`src/rtl/neuron_mac_bank.sv`:
```
// neuron_mac_bank: per-neuron weight store with a multiply-accumulate, ReLU and saturation engine.
//   clk          rising-edge clock
//   reset        synchronous active-high reset
//   write        weight write strobe; writes wr_data into weight w[unit_sel][unit_address]
//   unit_sel     neuron index of the write
//   unit_address weight index of the write
//   wr_data      signed weight value
//   x_in         packed layer inputs; x[k] = x_in[k*DATA_W +: DATA_W]
//   sum_trigger  starts a pass; it is sampled only while the engine is idle
//   busy         high while the MAC or ACT phase is in progress
//   out_valid    one-cycle pulse after y_out has been updated
//   y_out        packed results; y[u] = y_out[u*DATA_W +: DATA_W]
module neuron_mac_bank #(
  parameter int N_UNITS   = 4,
  parameter int N_INPUTS  = 4,
  parameter int DATA_W    = 8,
  parameter int FRAC_BITS = 4,
  parameter int ACC_W     = 18,
  parameter int UNIT_W    = $clog2(N_UNITS),
  parameter int ADDR_W    = $clog2(N_INPUTS)
) (
  input  logic                         clk,
  input  logic                         reset,
  input  logic                         write,
  input  logic [UNIT_W-1:0]            unit_sel,
  input  logic [ADDR_W-1:0]            unit_address,
  input  logic [DATA_W-1:0]            wr_data,
  input  logic [N_INPUTS*DATA_W-1:0]   x_in,
  input  logic                         sum_trigger,
  output logic                         busy,
  output logic                         out_valid,
  output logic [N_UNITS*DATA_W-1:0]    y_out
);
  typedef enum logic [1:0] {IDLE, MAC, ACT} state_t;
  localparam logic signed [ACC_W-1:0] Y_MAX = ACC_W'(2**(DATA_W-1)-1);
  state_t state, state_next;
  logic signed [DATA_W-1:0]   w [N_UNITS][N_INPUTS];
  logic signed [DATA_W-1:0]   x_reg [N_INPUTS];
  logic signed [ACC_W-1:0]    acc [N_UNITS];
  logic signed [2*DATA_W-1:0] prod [N_UNITS];
  logic signed [ACC_W-1:0]    t [N_UNITS];
  logic [DATA_W-1:0]          y_next [N_UNITS];
  logic [ADDR_W-1:0]          k;
  assign busy = state != IDLE;
  always_ff @(posedge clk)
    if (reset) state <= IDLE;
    else state <= state_next;
  always_comb begin
    state_next = state;
    case (state)
      IDLE:    state_next = sum_trigger ? MAC : IDLE;
      MAC:     state_next = k == ADDR_W'(N_INPUTS-1) ? ACT : MAC;
      default: state_next = IDLE;
    endcase
  end
  // Full-width signed products and the clamped activation for every neuron.
  always_comb
    for (int u = 0; u < N_UNITS; u++) begin
      prod[u] = w[u][k] * x_reg[k];
      t[u] = acc[u] >>> FRAC_BITS;
      y_next[u] = acc[u][ACC_W-1] ? '0 : t[u] > Y_MAX ? Y_MAX[DATA_W-1:0] : t[u][DATA_W-1:0];
    end
  // A write landing at the same edge as a MAC step does not reach that step's
  // read, so only weights not yet consumed see it.
  always_ff @(posedge clk)
    if (reset) begin
      for (int u = 0; u < N_UNITS; u++)
        for (int i = 0; i < N_INPUTS; i++)
          w[u][i] <= '0;
    end else if (write)
      w[unit_sel][unit_address] <= wr_data;
  always_ff @(posedge clk)
    if (reset) begin
      for (int i = 0; i < N_INPUTS; i++)
        x_reg[i] <= '0;
      for (int u = 0; u < N_UNITS; u++)
        acc[u] <= '0;
      k <= '0;
      y_out <= '0;
      out_valid <= 1'b0;
    end else begin
      out_valid <= state == ACT;
      case (state)
        IDLE:
          if (sum_trigger) begin
            for (int i = 0; i < N_INPUTS; i++)
              x_reg[i] <= x_in[i*DATA_W +: DATA_W];
            for (int u = 0; u < N_UNITS; u++)
              acc[u] <= '0;
            k <= '0;
          end
        MAC: begin
          for (int u = 0; u < N_UNITS; u++)
            acc[u] <= acc[u] + ACC_W'(prod[u]);
          k <= k + 1'b1;
        end
        default:
          for (int u = 0; u < N_UNITS; u++)
            y_out[u*DATA_W +: DATA_W] <= y_next[u];
      endcase
    end
endmodule

```
`config.mk`:
```
export PLATFORM = ihp-sg13g2
export DESIGN_NAME = neuron_mac_bank
export DESIGN_NICKNAME = d
export VERILOG_FILES = /design/src/rtl/neuron_mac_bank.sv
export SDC_FILE = /design/constraint.sdc
export NUM_CORES = 1
export LEC_CHECK = 0
export ABC_AREA = 1
export ABC_CLOCK_PERIOD_IN_PS = 7000
export BUFFER_PORTS_ARGS = -buffer_cell sg13g2_buf_2
export CAP_MARGIN = 10
export CELL_PAD_IN_SITES_DETAIL_PLACEMENT = 0
export CELL_PAD_IN_SITES_GLOBAL_PLACEMENT = 1
export CORE_MARGIN = 20
export CORE_UTILIZATION = 35
export CTS_CLUSTER_DIAMETER = 120
export DETAILED_ROUTE_END_ITERATION = 8
export GPL_ROUTABILITY_DRIVEN = 0
export PLACE_DENSITY = 0.6
export SYNTH_ARGS = -nofsm -noshare
export SYNTH_HDL_FRONTEND = slang
export SYNTH_SLANG_ARGS = --single-unit
```
`constraint.sdc`:
```
create_clock -name clk -period 7 [get_ports clk]
set_clock_uncertainty 0.2 [all_clocks]
set_input_delay 1.05 -clock clk [delete_from_list [all_inputs] [get_ports clk]]
set_output_delay 1.05 -clock clk [all_outputs]
set_load 0.02 [all_outputs]
```
`ihp-sg13g2_excerpts/config.mk`:
```
# From ihp-sg13g2/config.mk (excerpt)
# A value set with ?= is a default, which the design's own settings replace.
export DONT_USE_CELLS += \
sg13g2_lgcp_1 \
sg13g2_sighold \
sg13g2_slgcp_1 \
sg13g2_dfrbp_2
export IO_PLACER_V ?= Metal2
export IO_PLACER_H ?= Metal3
export CORE_MARGIN ?= 17.5
export PLACE_DENSITY ?= 0.65
export MIN_ROUTING_LAYER    ?= Metal2
export MAX_ROUTING_LAYER    ?= Metal5
```
`ihp-sg13g2_excerpts/tech.lef`:
```
# From ihp-sg13g2/lef/sg13g2_tech.lef (excerpt)
LAYER Metal2
  TYPE ROUTING ;
  DIRECTION VERTICAL ;
  PITCH 0.48 ;
  WIDTH 0.20 ;
END Metal2
LAYER Metal3
  TYPE ROUTING ;
  DIRECTION HORIZONTAL ;
  PITCH 0.42 ;
  WIDTH 0.20 ;
END Metal3
LAYER Metal4
  TYPE ROUTING ;
  DIRECTION VERTICAL ;
  PITCH 0.48 ;
  WIDTH 0.20 ;
END Metal4
LAYER Metal5
  TYPE ROUTING ;
  DIRECTION HORIZONTAL ;
  PITCH 0.42 ;
  WIDTH 0.20 ;
END Metal5
# From ihp-sg13g2/lef/sg13g2_stdcell.lef (excerpt)
SITE CoreSite
  CLASS CORE ;
  SIZE 0.48 BY 3.78 ;
END CoreSite
```
`ihp-sg13g2_excerpts/setRC.tcl`:
```
# From ihp-sg13g2/setRC.tcl (excerpt)
# kohm/um and pF/um, for estimates until the routed wires are extracted.
set_layer_rc -layer Metal2 -resistance 2.53519E-03 -capacitance 1.69121E-04
set_layer_rc -layer Metal3 -resistance 1.54329E-03 -capacitance 1.82832E-04
set_layer_rc -layer Metal4 -resistance 6.31424E-04 -capacitance 1.66454E-04
set_layer_rc -layer Metal5 -resistance 6.84051E-04 -capacitance 8.57431E-05
set_wire_rc -signal -resistance 2.07259E-03 -capacitance 1.73072E-04
set_wire_rc -clock -resistance 2.48603E-03 -capacitance 1.44812E-04
```
`ihp-sg13g2_excerpts/cells.lib`:
```
/* Parts of the Liberty data used for synthesis and timing (excerpt, values as in the source).
   Cells: for some kinds of gate, the type with the most total area after synthesis of run 1. It
   also covers part of the worst setup path after layout of run 1. Delay tables are given for some
   arcs of that path. Further tables are examples, with their first few index points only.
   Everything else is left out. */
/* ihp-sg13g2/lib/sg13g2_stdcell_typ_1p20V_25C.lib */
library (sg13g2_stdcell_typ_1p20V_25C) {
  delay_model : table_lookup;
  capacitive_load_unit (1,pf);
  leakage_power_unit : "1pW";
  time_unit : "1ns";
  voltage_unit : "1V";
  nom_temperature : 25;
  nom_voltage : 1.2;
  operating_conditions (sg13g2_stdcell_typ_1p20V_25C) {
    process : 1;
    temperature : 25;
    voltage : 1.2;
  }
  power_lut_template (POWER_7x7ds1) {
    variable_1 : input_transition_time;
    variable_2 : total_output_net_capacitance;
  }
  lu_table_template (TIMING_DELAY_7x7ds1) {
    variable_1 : input_net_transition;
    variable_2 : total_output_net_capacitance;
  }
  power_lut_template (passive_POWER_7x1ds1) {
    variable_1 : input_transition_time;
  }
  cell (sg13g2_a21oi_1) {
    area : 9.072;
    pin (Y) {
      direction : "output";
      function : "!((A1*A2)+B1)";
      timing () {
        related_pin : "A1";
        timing_sense : negative_unate;
        timing_type : combinational;
        cell_rise (TIMING_DELAY_7x7ds1) {
          index_1 ("0.0186, 0.0966, 0.174, 0.3294, 0.6408, 1.263, 2.5074");
          index_2 ("0.001, 0.0234, 0.039, 0.0648, 0.108, 0.18, 0.3");
          values ( \
            "0.0469102, 0.178703, 0.268736, 0.417645, 0.666346, 1.08112, 1.77306", \
            "0.0726478, 0.211162, 0.301619, 0.450773, 0.700058, 1.11469, 1.80719", \
            "0.0867366, 0.238452, 0.33006, 0.479457, 0.728737, 1.14493, 1.8359", \
            "0.104241, 0.286579, 0.384197, 0.536899, 0.787412, 1.20277, 1.8944", \
            "0.123357, 0.362764, 0.476565, 0.644055, 0.90416, 1.32262, 2.015", \
            "0.142695, 0.469674, 0.613915, 0.814119, 1.10644, 1.5496, 2.25152", \
            "0.167298, 0.610371, 0.806202, 1.06678, 1.42268, 1.93598, 2.69387" \
          );
        }
      }
    }
    pin (A1) {
      direction : "input";
      capacitance : 0.00301392;
      rise_capacitance : 0.00298592;
      fall_capacitance : 0.00304192;
    }
    pin (A2) {
      direction : "input";
      capacitance : 0.00304949;
      rise_capacitance : 0.00309582;
      fall_capacitance : 0.00300316;
    }
    pin (B1) {
      direction : "input";
      capacitance : 0.00287829;
      rise_capacitance : 0.0029488;
      fall_capacitance : 0.00280779;
    }
  }
  cell (sg13g2_dfrbpq_1) {
    area : 48.9888;
    cell_leakage_power : 510.516;
    pin (Q) {
      direction : "output";
      function : "IQ";
    }
    pin (CLK) {
      direction : "input";
      capacitance : 0.00276968;
      rise_capacitance : 0.00296935;
      fall_capacitance : 0.00253673;
      internal_power () {
        rise_power (passive_POWER_7x1ds1) {
          index_1 ("0.0186, 0.0966, 0.174");
          values ( \
            "0.0110468, 0.0106605, 0.0106869" \
          );
        }
      }
    }
    pin (D) {
      direction : "input";
      capacitance : 0.00141962;
      rise_capacitance : 0.00140953;
      fall_capacitance : 0.00142972;
    }
    pin (RESET_B) {
      direction : "input";
      capacitance : 0.00508666;
      rise_capacitance : 0.00509659;
      fall_capacitance : 0.00507838;
    }
    ff (IQ,IQN) {
      clear : "RESET_B'";
      clocked_on : "CLK";
      next_state : "D";
    }
  }
  cell (sg13g2_nand2_1) {
    area : 7.2576;
    cell_leakage_power : 81.2456;
    pin (Y) {
      direction : "output";
      function : "!(A*B)";
      timing () {
        related_pin : "B";
        timing_sense : negative_unate;
        timing_type : combinational;
        cell_fall (TIMING_DELAY_7x7ds1) {
          index_1 ("0.0186, 0.0966, 0.174, 0.3294, 0.6408, 1.263, 2.5074");
          index_2 ("0.001, 0.0234, 0.039, 0.0648, 0.108, 0.18, 0.3");
          values ( \
            "0.0350609, 0.128175, 0.191859, 0.297118, 0.473446, 0.766725, 1.25585", \
            "0.0596944, 0.16506, 0.229528, 0.335047, 0.5114, 0.805367, 1.2942", \
            "0.0739712, 0.196359, 0.264002, 0.370969, 0.547623, 0.84148, 1.33094", \
            "0.0923331, 0.247586, 0.323694, 0.43819, 0.618674, 0.913244, 1.40263", \
            "0.116725, 0.327295, 0.421046, 0.55329, 0.750662, 1.05624, 1.54838", \
            "0.151386, 0.445147, 0.56843, 0.735453, 0.970356, 1.31214, 1.83084", \
            "0.202186, 0.606791, 0.781096, 1.00635, 1.30755, 1.72415, 2.31785" \
          );
        }
      }
      internal_power () {
        related_pin : "B";
        rise_power (POWER_7x7ds1) {
          index_1 ("0.0186, 0.0966, 0.174");
          index_2 ("0.001, 0.0234");
          values ( \
            "0.00191815, 0.00206323", \
            "0.00176814, 0.00192937", \
            "0.00188254, 0.00186873" \
          );
        }
      }
    }
    pin (A) {
      direction : "input";
      capacitance : 0.00288593;
      rise_capacitance : 0.00292764;
      fall_capacitance : 0.00284422;
    }
    pin (B) {
      direction : "input";
      capacitance : 0.00297812;
      rise_capacitance : 0.00309603;
      fall_capacitance : 0.0028602;
    }
  }
  cell (sg13g2_xnor2_1) {
    area : 14.5152;
    cell_leakage_power : 194.767;
    pin (Y) {
      direction : "output";
      function : "!(A^B)";
    }
    pin (A) {
      direction : "input";
      capacitance : 0.00562179;
      rise_capacitance : 0.00565498;
      fall_capacitance : 0.0055886;
    }
    pin (B) {
      direction : "input";
      capacitance : 0.00508831;
      rise_capacitance : 0.00510961;
      fall_capacitance : 0.00506701;
    }
  }
}
```
After elaboration in Yosys (flattened, before gate mapping)
Memories as Yosys holds them, arrays and structs flattened. A register that Yosys moved wholly into a read port is not among the register bits. Cells that the tools add are included.

Reductions and logical operators: 7. Mux-type cells: 56. Order comparisons: 7. Bitwise operators: 14. Equal/unequal tests: 4. Add/sub/neg operators: 5. Multiply operators: 4.

Operator list (count): 8-bit two-way mux (21); 18-bit two-way mux (8); 32-bit two-way mux (3); 18-bit by 16-bit adder with 18-bit output (4); 8-bit binary-select mux with 2-bit select (4); 8-bit by 8-bit multiplier with 16-bit output (4); 14-bit by 8-bit > comparator with 1-bit output, second input constant (4); 32-bit OR reduction (1); 8-bit demux with 2-bit select (1); 1-bit two-way mux (12); 1-bit bitwise OR (12); 2-bit two-way mux (5); 2-bit one-hot mux with 2 select lines (2); 3-bit greater-or-equal comparator, second input constant (2); 2-bit NOT with 3-bit output (2); 2-bit == test, second input constant (2); 2-bit nonzero test (2); 3-bit by 1-bit less-than comparator with 1-bit output, second input constant (1); 2-bit by 1-bit adder with 2-bit output, second input constant (1); 2-bit by 1-bit == test with 1-bit output, second input constant (1); 2-bit zero test (1); 2-bit inequality test, second input constant (1); 2-bit AND reduction (1); 2-bit OR reduction (1); 1-bit logical AND (1).

Memories: 3. Output and inout bits: 34. Word-level logic and storage cells: 104. Bits in writable memories: 232. Bits in registers: 37. Input bits: 48.

Memory list: w (depth 4, width 32, rd ports 4, clocked after Yosys merged registers in 0, wr ports 4, line 37) `logic signed [DATA_W-1:0] w [N_UNITS][N_INPUTS];`; acc (depth 4, width 18, rd ports 4, clocked after Yosys merged registers in 0, wr ports 4, line 39) `logic signed [ACC_W-1:0] acc [N_UNITS];`; x_reg (depth 4, width 8, rd ports 1, clocked after Yosys merged registers in 1, wr ports 4, line 38) `logic signed [DATA_W-1:0] x_reg [N_INPUTS];`.

Logic depth before layout (Yosys ltp)
Gate-level depths: netlist of run 1.

Depth in word-level cells: 8. Gate-level depth with buffers: 46. Depth with buffers taken out: 43.

Least setup slack after synthesis of run 1
OpenSTA, ideal clock, no wires.

Kind: flip-flop to flip-flop. From: register (tool-made name). To: memory acc[3][17]. Stages on the path, launching flop included: 39. Data arrival time: 3.040 ns. Required time: 6.683 ns. Library setup time: 0.117 ns. Period minus slack after synthesis: 3.358 ns. Slack: 3.642 ns. Path buffers: 8. Cells stage by stage: dfrbpq_1 buf_8 inv_4 buf_8 nand2_2 nand3_1 nand2_2 buf_8 inv_8 buf_8 buf_16 buf_16 nand2_1 buf_4 nand3b_1 buf_8 xnor2_1 xor2_1 (+3 left out) xnor2_1 xor2_1 nand2b_1 nand2_2 nand3_1 nand2_2 nand2_1 nand2_2 nand2_2 nand2_2 nand3_1 nand2_2 nand3_1 nand2_2 nand2_2 nand2b_1 nand3_1 nand2_1.

RTL lines (line): to (decl) (39).

The excerpt's cells in the synthesized netlist of run 1
Cells by type: dfrbpq_1 (count 267, total area 13080.0 um2); nand2_1 (count 781, total area 5668.2 um2); xnor2_1 (count 298, total area 4325.5 um2); a21oi_1 (count 239, total area 2168.2 um2); types not in the excerpt (34) (count 2514, total area 24245.2 um2); total (count 4099, total area 49487.1 um2).

Cell delays on the worst setup path of the routed design of run 1
With extracted wires. A load is pins plus wire; the timer also models wire resistance, so a delay can differ from the table's value at that load.

Kind: flip-flop to flip-flop. Clock arrival at the launching flip-flop: 0.2813 ns.

Arcs: dfrbpq_1 (arc CLK to Q, edges rise to fall, input wire delay 0.0000 ns, input slew 0.0266 ns, fanout 6, load 0.0234 pF, arc delay 0.2128 ns, arrival at the output 0.4941 ns); buf_1 (arc A to X, edges fall to fall, input wire delay 0.0003 ns, input slew 0.0777 ns, fanout 4, load 0.0212 pF, arc delay 0.1281 ns, arrival at the output 0.6225 ns); inv_4 (arc A to Y, edges fall to rise, input wire delay 0.0002 ns, input slew 0.0742 ns, fanout 5, load 0.0205 pF, arc delay 0.0453 ns, arrival at the output 0.6680 ns); buf_1 (arc A to X, edges rise to rise, input wire delay 0.0002 ns, input slew 0.0364 ns, fanout 8, load 0.0401 pF, arc delay 0.1694 ns, arrival at the output 0.8376 ns); nand2_2 (arc A to Y, edges rise to fall, input wire delay 0.0003 ns, input slew 0.1686 ns, fanout 1, load 0.0034 pF, arc delay 0.0673 ns, arrival at the output 0.9052 ns); nand3_1 (arc A to Y, edges fall to rise, input wire delay 0.0000 ns, input slew 0.0481 ns, fanout 1, load 0.0067 pF, arc delay 0.0526 ns, arrival at the output 0.9579 ns); nand2_2 (arc B to Y, edges rise to fall, input wire delay 0.0001 ns, input slew 0.0483 ns, fanout 7, load 0.1214 pF, arc delay 0.3008 ns, arrival at the output 1.2587 ns); inv_8 (arc A to Y, edges fall to rise, input wire delay 0.0090 ns, input slew 0.3621 ns, fanout 5, load 0.0189 pF, arc delay 0.0618 ns, arrival at the output 1.3295 ns); buf_1 (arc A to X, edges rise to rise, input wire delay 0.0000 ns, input slew 0.0607 ns, fanout 7, load 0.0443 pF, arc delay 0.1915 ns, arrival at the output 1.5210 ns); buf_1 (arc A to X, edges rise to rise, input wire delay 0.0003 ns, input slew 0.1852 ns, fanout 8, load 0.0603 pF, arc delay 0.2743 ns, arrival at the output 1.7956 ns); nand2_1 (arc B to Y, edges rise to fall, input wire delay 0.0018 ns, input slew 0.2501 ns, fanout 3, load 0.0138 pF, arc delay 0.1620 ns, arrival at the output 1.9594 ns); nand3b_1 (arc B to Y, edges fall to rise, input wire delay 0.0002 ns, input slew 0.1168 ns, fanout 6, load 0.0316 pF, arc delay 0.1697 ns, arrival at the output 2.1292 ns); (+8 left out); xor2_1 (arc A to X, edges rise to rise, input wire delay 0.0001 ns, input slew 0.1221 ns, fanout 3, load 0.0162 pF, arc delay 0.2072 ns, arrival at the output 3.7068 ns); xnor2_1 (arc B to Y, edges rise to rise, input wire delay 0.0002 ns, input slew 0.1611 ns, fanout 2, load 0.0115 pF, arc delay 0.1629 ns, arrival at the output 3.8699 ns); inv_1 (arc A to Y, edges rise to fall, input wire delay 0.0001 ns, input slew 0.1375 ns, fanout 2, load 0.0068 pF, arc delay 0.0689 ns, arrival at the output 3.9389 ns); nor2_1 (arc A to Y, edges fall to rise, input wire delay 0.0000 ns, input slew 0.0471 ns, fanout 1, load 0.0042 pF, arc delay 0.0697 ns, arrival at the output 4.0086 ns); nand3_1 (arc C to Y, edges rise to fall, input wire delay 0.0000 ns, input slew 0.0578 ns, fanout 1, load 0.0077 pF, arc delay 0.1112 ns, arrival at the output 4.1197 ns); nand2_2 (arc A to Y, edges fall to rise, input wire delay 0.0001 ns, input slew 0.0878 ns, fanout 3, load 0.0156 pF, arc delay 0.0648 ns, arrival at the output 4.1846 ns); nand2_2 (arc A to Y, edges rise to fall, input wire delay 0.0002 ns, input slew 0.0521 ns, fanout 1, load 0.0082 pF, arc delay 0.0540 ns, arrival at the output 4.2388 ns); nand2_2 (arc A to Y, edges fall to rise, input wire delay 0.0001 ns, input slew 0.0491 ns, fanout 2, load 0.0101 pF, arc delay 0.0426 ns, arrival at the output 4.2815 ns); nand2_2 (arc A to Y, edges rise to fall, input wire delay 0.0001 ns, input slew 0.0374 ns, fanout 1, load 0.0035 pF, arc delay 0.0386 ns, arrival at the output 4.3202 ns); nand2_1 (arc A to Y, edges fall to rise, input wire delay 0.0000 ns, input slew 0.0419 ns, fanout 1, load 0.0033 pF, arc delay 0.0364 ns, arrival at the output 4.3565 ns); nand3_1 (arc A to Y, edges rise to fall, input wire delay 0.0000 ns, input slew 0.0293 ns, fanout 1, load 0.0041 pF, arc delay 0.0668 ns, arrival at the output 4.4233 ns); a21oi_1 (arc A1 to Y, edges fall to rise, input wire delay 0.0000 ns, input slew 0.0732 ns, fanout 1, load 0.0024 pF, arc delay 0.0735 ns, arrival at the output 4.4969 ns).

Data arrival time: 4.4969 ns. Required time: 6.9499 ns. Slack: 2.4530 ns.

==> out/qor.txt, run 1 <==
Status: completed
Global routing Metal4 resource utilization: 0
Skew-Pair Late Insertion Delay: 0.28 ns
Dominant combinational cell family by area after synthesis: simple AND/OR/NAND/NOR gates
Net count reported at finish: 4470
Part of the cycle the worst path needs: 0.650
Aggregate global-route resource usage: 0.0804
Number of pins exceeding their max-slew limit in the final report: 0
Die H: 416 um
Std-Cell Rows: 98
Post-synthesis share of cell area spent on and, or, nand and nor gates: 0.326
Required time of the critical path: 6.95 ns
Peak-usage layer in the global routing report: Metal2
Number of hold buffers added after cts: 0
Worst hold slack across all endpoints: 0.0833 ns
Static leakage power: 5570 nW
Gate count of the mapped netlist: 4099
Dominant cells by area after synthesis: dfrbpq_1, nand2_1, xnor2_1
Slew Limit Headroom: 0.568
Clk Tree Root Cell: buf_16
Maximum clock frequency: 0.220 GHz
Maximum Capacitance Violations: 0
YS warnings: 1
Worst hold path class: reg -> reg
Total Metal4 wirelength after detailed routing: 1.34 mm
Resize count post-CTS: 0
Post-DP HPWL: 88.2 mm
Count of pins on the block boundary: 82
Cell with the largest stage delay on the worst path: nand2_2
Cell area after synthesis: 49500 um2
Number of buffer and inverter stages on the critical path: 9
TritonCTS clock tree: done
TritonCTS Buffers: 47
Largest driver fanout on the critical path: 8
Standard cell core area: 139000 um2
Tap cells: 0
Arrival time worst endpoint: 4.50 ns
Startpoint-to-endpoint class of the critical path: reg -> reg
Mean Syn Cell Area: 12.1 um2
Proportion of netlist area held by the largest area contributor: 0.264
First-iteration detailed-routing DRC count: 795
First-pass GRT wire length: 164 mm
Flip-flop and latch count after synthesis: 267
Slew of the pin with the lowest slew margin: 1.08 ns
Die Footprint: 173000 um2
Global-route Metal2 utilization: 0.172
Xor and xnor area share after synthesis: 0.161
Largest net degree at the start of global routing: 9
Number of max-fanout violations in the final report: 0
Number of buffers between clock root and the deepest sink: 3
Die span in x: 416 um
Sequential area share after synthesis: 0.264
CTS Sinks: 267
Number of port buffers: 77
Final number of setup-violating endpoints: 0
Count of unique library cells instantiated by Yosys: 38
Sum of negative setup slack: 0 ns
Remaining antenna violation count after routing: 0
Hold Violations, Final: 0
H-tree depth: 3
Total congestion overflow after global routing: 0
Area leader, netlist: dfrbpq_1
Vias in the first global route: 25185
Wl on Metal2: 51.9 mm
Share of final-layout standard cells stronger than drive strength 1: 0.0975
Type of destination of the critical path: flop
Fraction of synthesized area in multiplexers: 0.000367
Element type at the critical path start: flop
Number of iterations in the first detailed-routing pass: 5
DRC viols: 0
Antenna violations before repair: 1
Total wirelength of the detailed-routed design: 107 mm
Overall power consumption: 0.00473 W
Kind of cell adding the most delay to the critical path: buffers and inverters
Vias after detailed routing: 24314
Metal3 wire len: 54.1 mm
Initial standard-cell utilization of the core: 0.355
Delay of the slowest critical-path stage: 0.30 ns
GR Metal3 Demand/Resource: 0.151
Unrepaired setup endpoints after global routing: false
Post-DR wirelength/cell: 24.2 um
Total setup buffers inserted after CTS: 0
Worst IR Drop VDD: 3440 uV
Avg Vias per Cell: 5.48
Number of flip-flops under the largest register name: 128
Area fraction in compound gates after synthesis: 0.133
Clock period minus final worst setup slack: 4.55 ns
Areal power density over the cells: 90.2 nW/um2
Clock transition at the registers of the reported paths: 0.03 ns
Synth-to-Final Area Change: 6.03%
==> cell usage in the layout, fill, tap and decap left out, types with 10 or more instances in the layout <==
master,instances
inv_1,413
or2_1,10
a22oi_1,17
nor2_2,50
nand2b_1,85
inv_2,24
inv_4,13
nand2_1,781
a21oi_2,14
nand2_2,171
xor2_1,251
buf_16,53
nor2_1,345
a21oi_1,239
dfrbpq_1,267
buf_2,77
xnor2_1,298
nor3_1,25
and2_1,54
nor2b_1,96
a21o_1,50
tiehi,267
nand3_1,255
nand3b_1,22
nand2b_2,13
o21ai_1,371
buf_1,135
==> final timing paths <==
check	start	to	slack, ns	depth (start not counted)
hold / removal	w[2][21]$_SDFFCE_PN0P_	w[2][21]$_SDFFCE_PN0P_	0.08	2
hold reg to reg	w[2][21]$_SDFFCE_PN0P_	w[2][21]$_SDFFCE_PN0P_	0.08	2
setup / recovery	flop	acc[2][17]$_SDFFE_PP0P_	2.45	31
setup reg to reg	flop	acc[2][17]$_SDFFE_PP0P_	2.45	31
==> tightest hold or removal path: stages (launching register included) <==
cell and delay, ns:
dfrbpq_1 0.17, nand2_1 0.04, o21ai_1 0.04
==> per-stage QoR <==
step | setup slack [ns] | instances | instance area, um2 | utilization
floorplan | 3.64 | 4368 | 51400 | -
global placement | 2.47 | 4373 | 50000 | 0.359
detailed placement | 2.46 | 4373 | 50000 | 0.359
CTS | 2.42 | 4432 | 52500 | 0.377
global route | 1.97 | 4432 | 52500 | 0.377
finish | 2.45 | 4433 | 52500 | 0.377
==> cell families after synthesis <==
logic type | count (synthesis)
and+or+nand+nor | 1931
AOI/OAI and AO/OA | 694
buffers and inverters | 655
xor gates and xnor gates | 549
DFF | 267
other | 2
muxes | 1
==> layout make-up <==
class | instances | area, um2
inverter | 448 | 2590
clock buffer | 53 | 2400
timing repair buffer | 212 | 1680
sequential | 267 | 13100
antenna | 1 | 5.44
clock inverter | 6 | 47.2
tie | 271 | 1970
multi-input combinational | 3175 | 30700
fill | 9407 | 86800
==> report_power, final <==
part           internal, W  switching, W  total (W)
Combinational     0.000342      0.000587   0.000929
Clock              0.00111      0.000552    0.00166
Sequential         0.00213     0.0000169    0.00214
Total              0.00357       0.00116    0.00473
==> synth_stat cells <==
cell	number
inv_1	411
nor2b_2	8
xor2_1	251
nor3_1	25
nor2_2	50
a21oi_2	14
buf_1	88
xnor2_1	298
nand3_1	255
or2_1	10
and2_1	54
nand2b_1	85
nand2b_2	13
nand2_2	171
or3_1	1
nor2b_1	96
nand2_1	781
nand3b_1	22
buf_4	41
nor2_1	345
buf_8	40
inv_8	4
inv_2	22
a22oi_1	17
tielo	1
buf_16	16
tiehi	1
nand4_1	7
o21ai_1	371
a21o_1	50
dfrbpq_1	267
a221oi_1	3
nor4_1	3
buf_2	22
nor3_2	5
mux2_1	1
a21oi_1	239
inv_4	11
==> metal layers <==
metal / vias up / share of wire
Metal1: 13431 / -
Metal5: - / 0
Metal3: 173 / 0.50
Metal4: 0 / 0.013
Metal2: 10710 / 0.48
Note: power is estimated with default switching activity, not from simulation.
==> run 2, diff against run 1 <==
ABC_CLOCK_PERIOD_IN_PS = 4500   (was 7000)
clock period = 4.5 ns   (was 7 ns; I/O delays follow)
==> out/qor.txt, run 2 (synthesis results as in run 1) <==
Part of the cycle the worst path needs: 0.898
Clock transition at the registers of the reported paths: 0.03 ns
Worst hold path class: reg -> reg
Post-place setup slack: 0.223 ns
Total congestion overflow after global routing: 0
Cell with the largest stage delay on the worst path: dfrbpq_1
Number of port buffers: 77
Arrival time worst endpoint: 4.01 ns
Maximum Capacitance Violations: 0
Avg Vias per Cell: 5.49
Sum of negative setup slack: 0 ns
Count of pins on the block boundary: 82
Most used cells in the layout excluding fill and tap cells: nand2_1, inv_1, o21ai_1, nor2_1, xnor2_1
DRC viols: 0
Largest net degree at the start of global routing: 9
Startpoint-to-endpoint class of the critical path: reg -> reg
Net count reported at finish: 4523
Number of flip-flops under the largest register name: 128
End of the worst register-to-register path: acc[3][17]$_SDFFCE_PN0P_
Sequential cell area in the final layout: 13100 um2
Area of the multi-input gates: 30700 um2
Internal reg-to-reg setup slack: 0.46 ns
Required time of the critical path: 4.47 ns
Die span in x: 416 um
Status: completed
Number of pins exceeding their max-slew limit in the final report: 0
Largest driver fanout on the critical path: 8
Number of buffers between clock root and the deepest sink: 3
Worst IR Drop VDD: 5680 uV
Number of diodes added for antenna fixing: 0
Fraction of power consumed by sequential logic: 0.447
Vias in the first global route: 25590
Element type at the critical path start: flop
Number of iterations in the first detailed-routing pass: 4
Area after DPL: 50300 um2
CTS Sinks: 267
Number of filler instances in the final layout: 9379
Maximum clock frequency: 0.247 GHz
Vias after detailed routing: 24627
Switching power: 0.00182 W
Depth of the worst register-to-register path: 29
Final number of setup-violating endpoints: 0
Timing endpoint of the critical path: acc[3][17]$_SDFFCE_PN0P_
Skew-Pair Late Insertion Delay: 0.29 ns
First-iteration detailed-routing DRC count: 824
Static leakage power: 5540 nW
Relative contribution of combinational cells to total power: 0.199
Type of destination of the critical path: flop
Number of hold buffers added after cts: 0
Worst path setup slack after routing: 0.457 ns
TritonCTS Buffers: 48
Total wirelength of the detailed-routed design: 109 mm
Initial standard-cell utilization of the core: 0.355
First-pass GRT wire length: 167 mm
Design internal power: 0.00563 W
Post-DP HPWL: 88.9 mm
TritonCTS clock tree: done
Tap cells: 0
Clock period minus final worst setup slack: 4.04 ns
Number of buffer and inverter stages on the critical path: 9
Synth-to-Final Area Change: 7.43%
Die Footprint: 173000 um2
Share of final-layout standard cells stronger than drive strength 1: 0.108
Post-layout utilization of the core: 0.382
Aggregate global-route resource usage: 0.0817
Slew Limit Headroom: 0.605
H-tree depth: 3
Kind of cell adding the most delay to the critical path: simple AND/OR/NAND/NOR gates
Remaining antenna violation count after routing: 0
Standard cell core area: 139000 um2
Most common cell after layout, fill and taps aside: nand2_1
Areal power density over the cells: 140 nW/um2
Delay of the slowest critical-path stage: 0.27 ns
Antenna violations before repair: 0
Clk Tree Root Cell: buf_16
Post-DR wirelength/cell: 24.3 um
Die H: 416 um
Switching share of power: 0.245
Number of logic stages on the critical path including buffering: 29
Overall power consumption: 0.00746 W
Part of the power in the clock network: 0.355
Number of max-fanout violations in the final report: 0
Hold Violations, Final: 0
Slew of the pin with the lowest slew margin: 0.989 ns
Std-Cell Rows: 98
Non-Filler Cell Area, Final: 53200 um2
run 2: power groups by stage:
stage	Sequential (W)	Combinational [W]	Clock [W]
after global routing	0.00334	0.00167	0.00277
after detailed placement	0.00336	0.00147	0
final	0.00333	0.00148	0.00264
after floorplan	0.00335	0.00125	0
after CTS	0.00333	0.00148	0.00267
after global placement	0.00336	0.00146	0
run 2: timing repair:
item | CTS | global route
hold endpoints to repair | 0 | 0
setup buffers | 0 | 24
endpoints found under the setup margin | 0 | 16
resized for setup | 0 | 19
run 2: tightest hold or removal path: cells and delay by family, from the launching register on:
kind | cells | cell delay, ns
DFF | 1 | 0.17
and+or+nand+nor | 1 | 0.04
AOI/OAI and AO/OA | 1 | 0.04
run 2: layout make-up:
type | instances | share of cell area
multi-input combinational | 3175 | 0.578
tie | 271 | 0.0370
inverter | 448 | 0.0487
clock inverter | 4 | 0.000717
timing repair buffer | 264 | 0.0427
clock buffer | 56 | 0.0465
sequential | 267 | 0.246
run 2: worst min path at each step:
stage	startpoint	endpoint	slack [ns]	cells after the start
2_1_floorplan	state[0]$_SDFF_PP0_	out_valid$_SDFF_PP0_	0.05	1
3_3_place_gp	w[3][2]$_SDFFCE_PN0P_	w[3][2]$_SDFFCE_PN0P_	0.08	2
3_5_place_dp	acc[0][0]$_SDFFCE_PN0P_	acc[0][0]$_SDFFCE_PN0P_	0.07	2
4_1_cts	acc[0][0]$_SDFFCE_PN0P_	acc[0][0]$_SDFFCE_PN0P_	0.08	2
5_1_grt	w[1][1]$_SDFFCE_PN0P_	w[1][1]$_SDFFCE_PN0P_	0.1	2
6_report	w[3][2]$_SDFFCE_PN0P_	w[3][2]$_SDFFCE_PN0P_	0.09	2
run 2: per-layer routing:
layer,track usage,up-vias,wire (um)
Metal1,-,13536,-
Metal2,0.177,10894,53600
Metal3,0.151,192,54200
Metal4,0.000314,5,958
Metal5,0,-,18
run 2: per-stage QoR:
step,hold slack [ns],std cells
floorplan,0.0489,4368
global route,0.0985,4485
detailed placement,0.0746,4401
CTS,0.0833,4461
finish,0.0851,4485
global placement,0.0772,4401
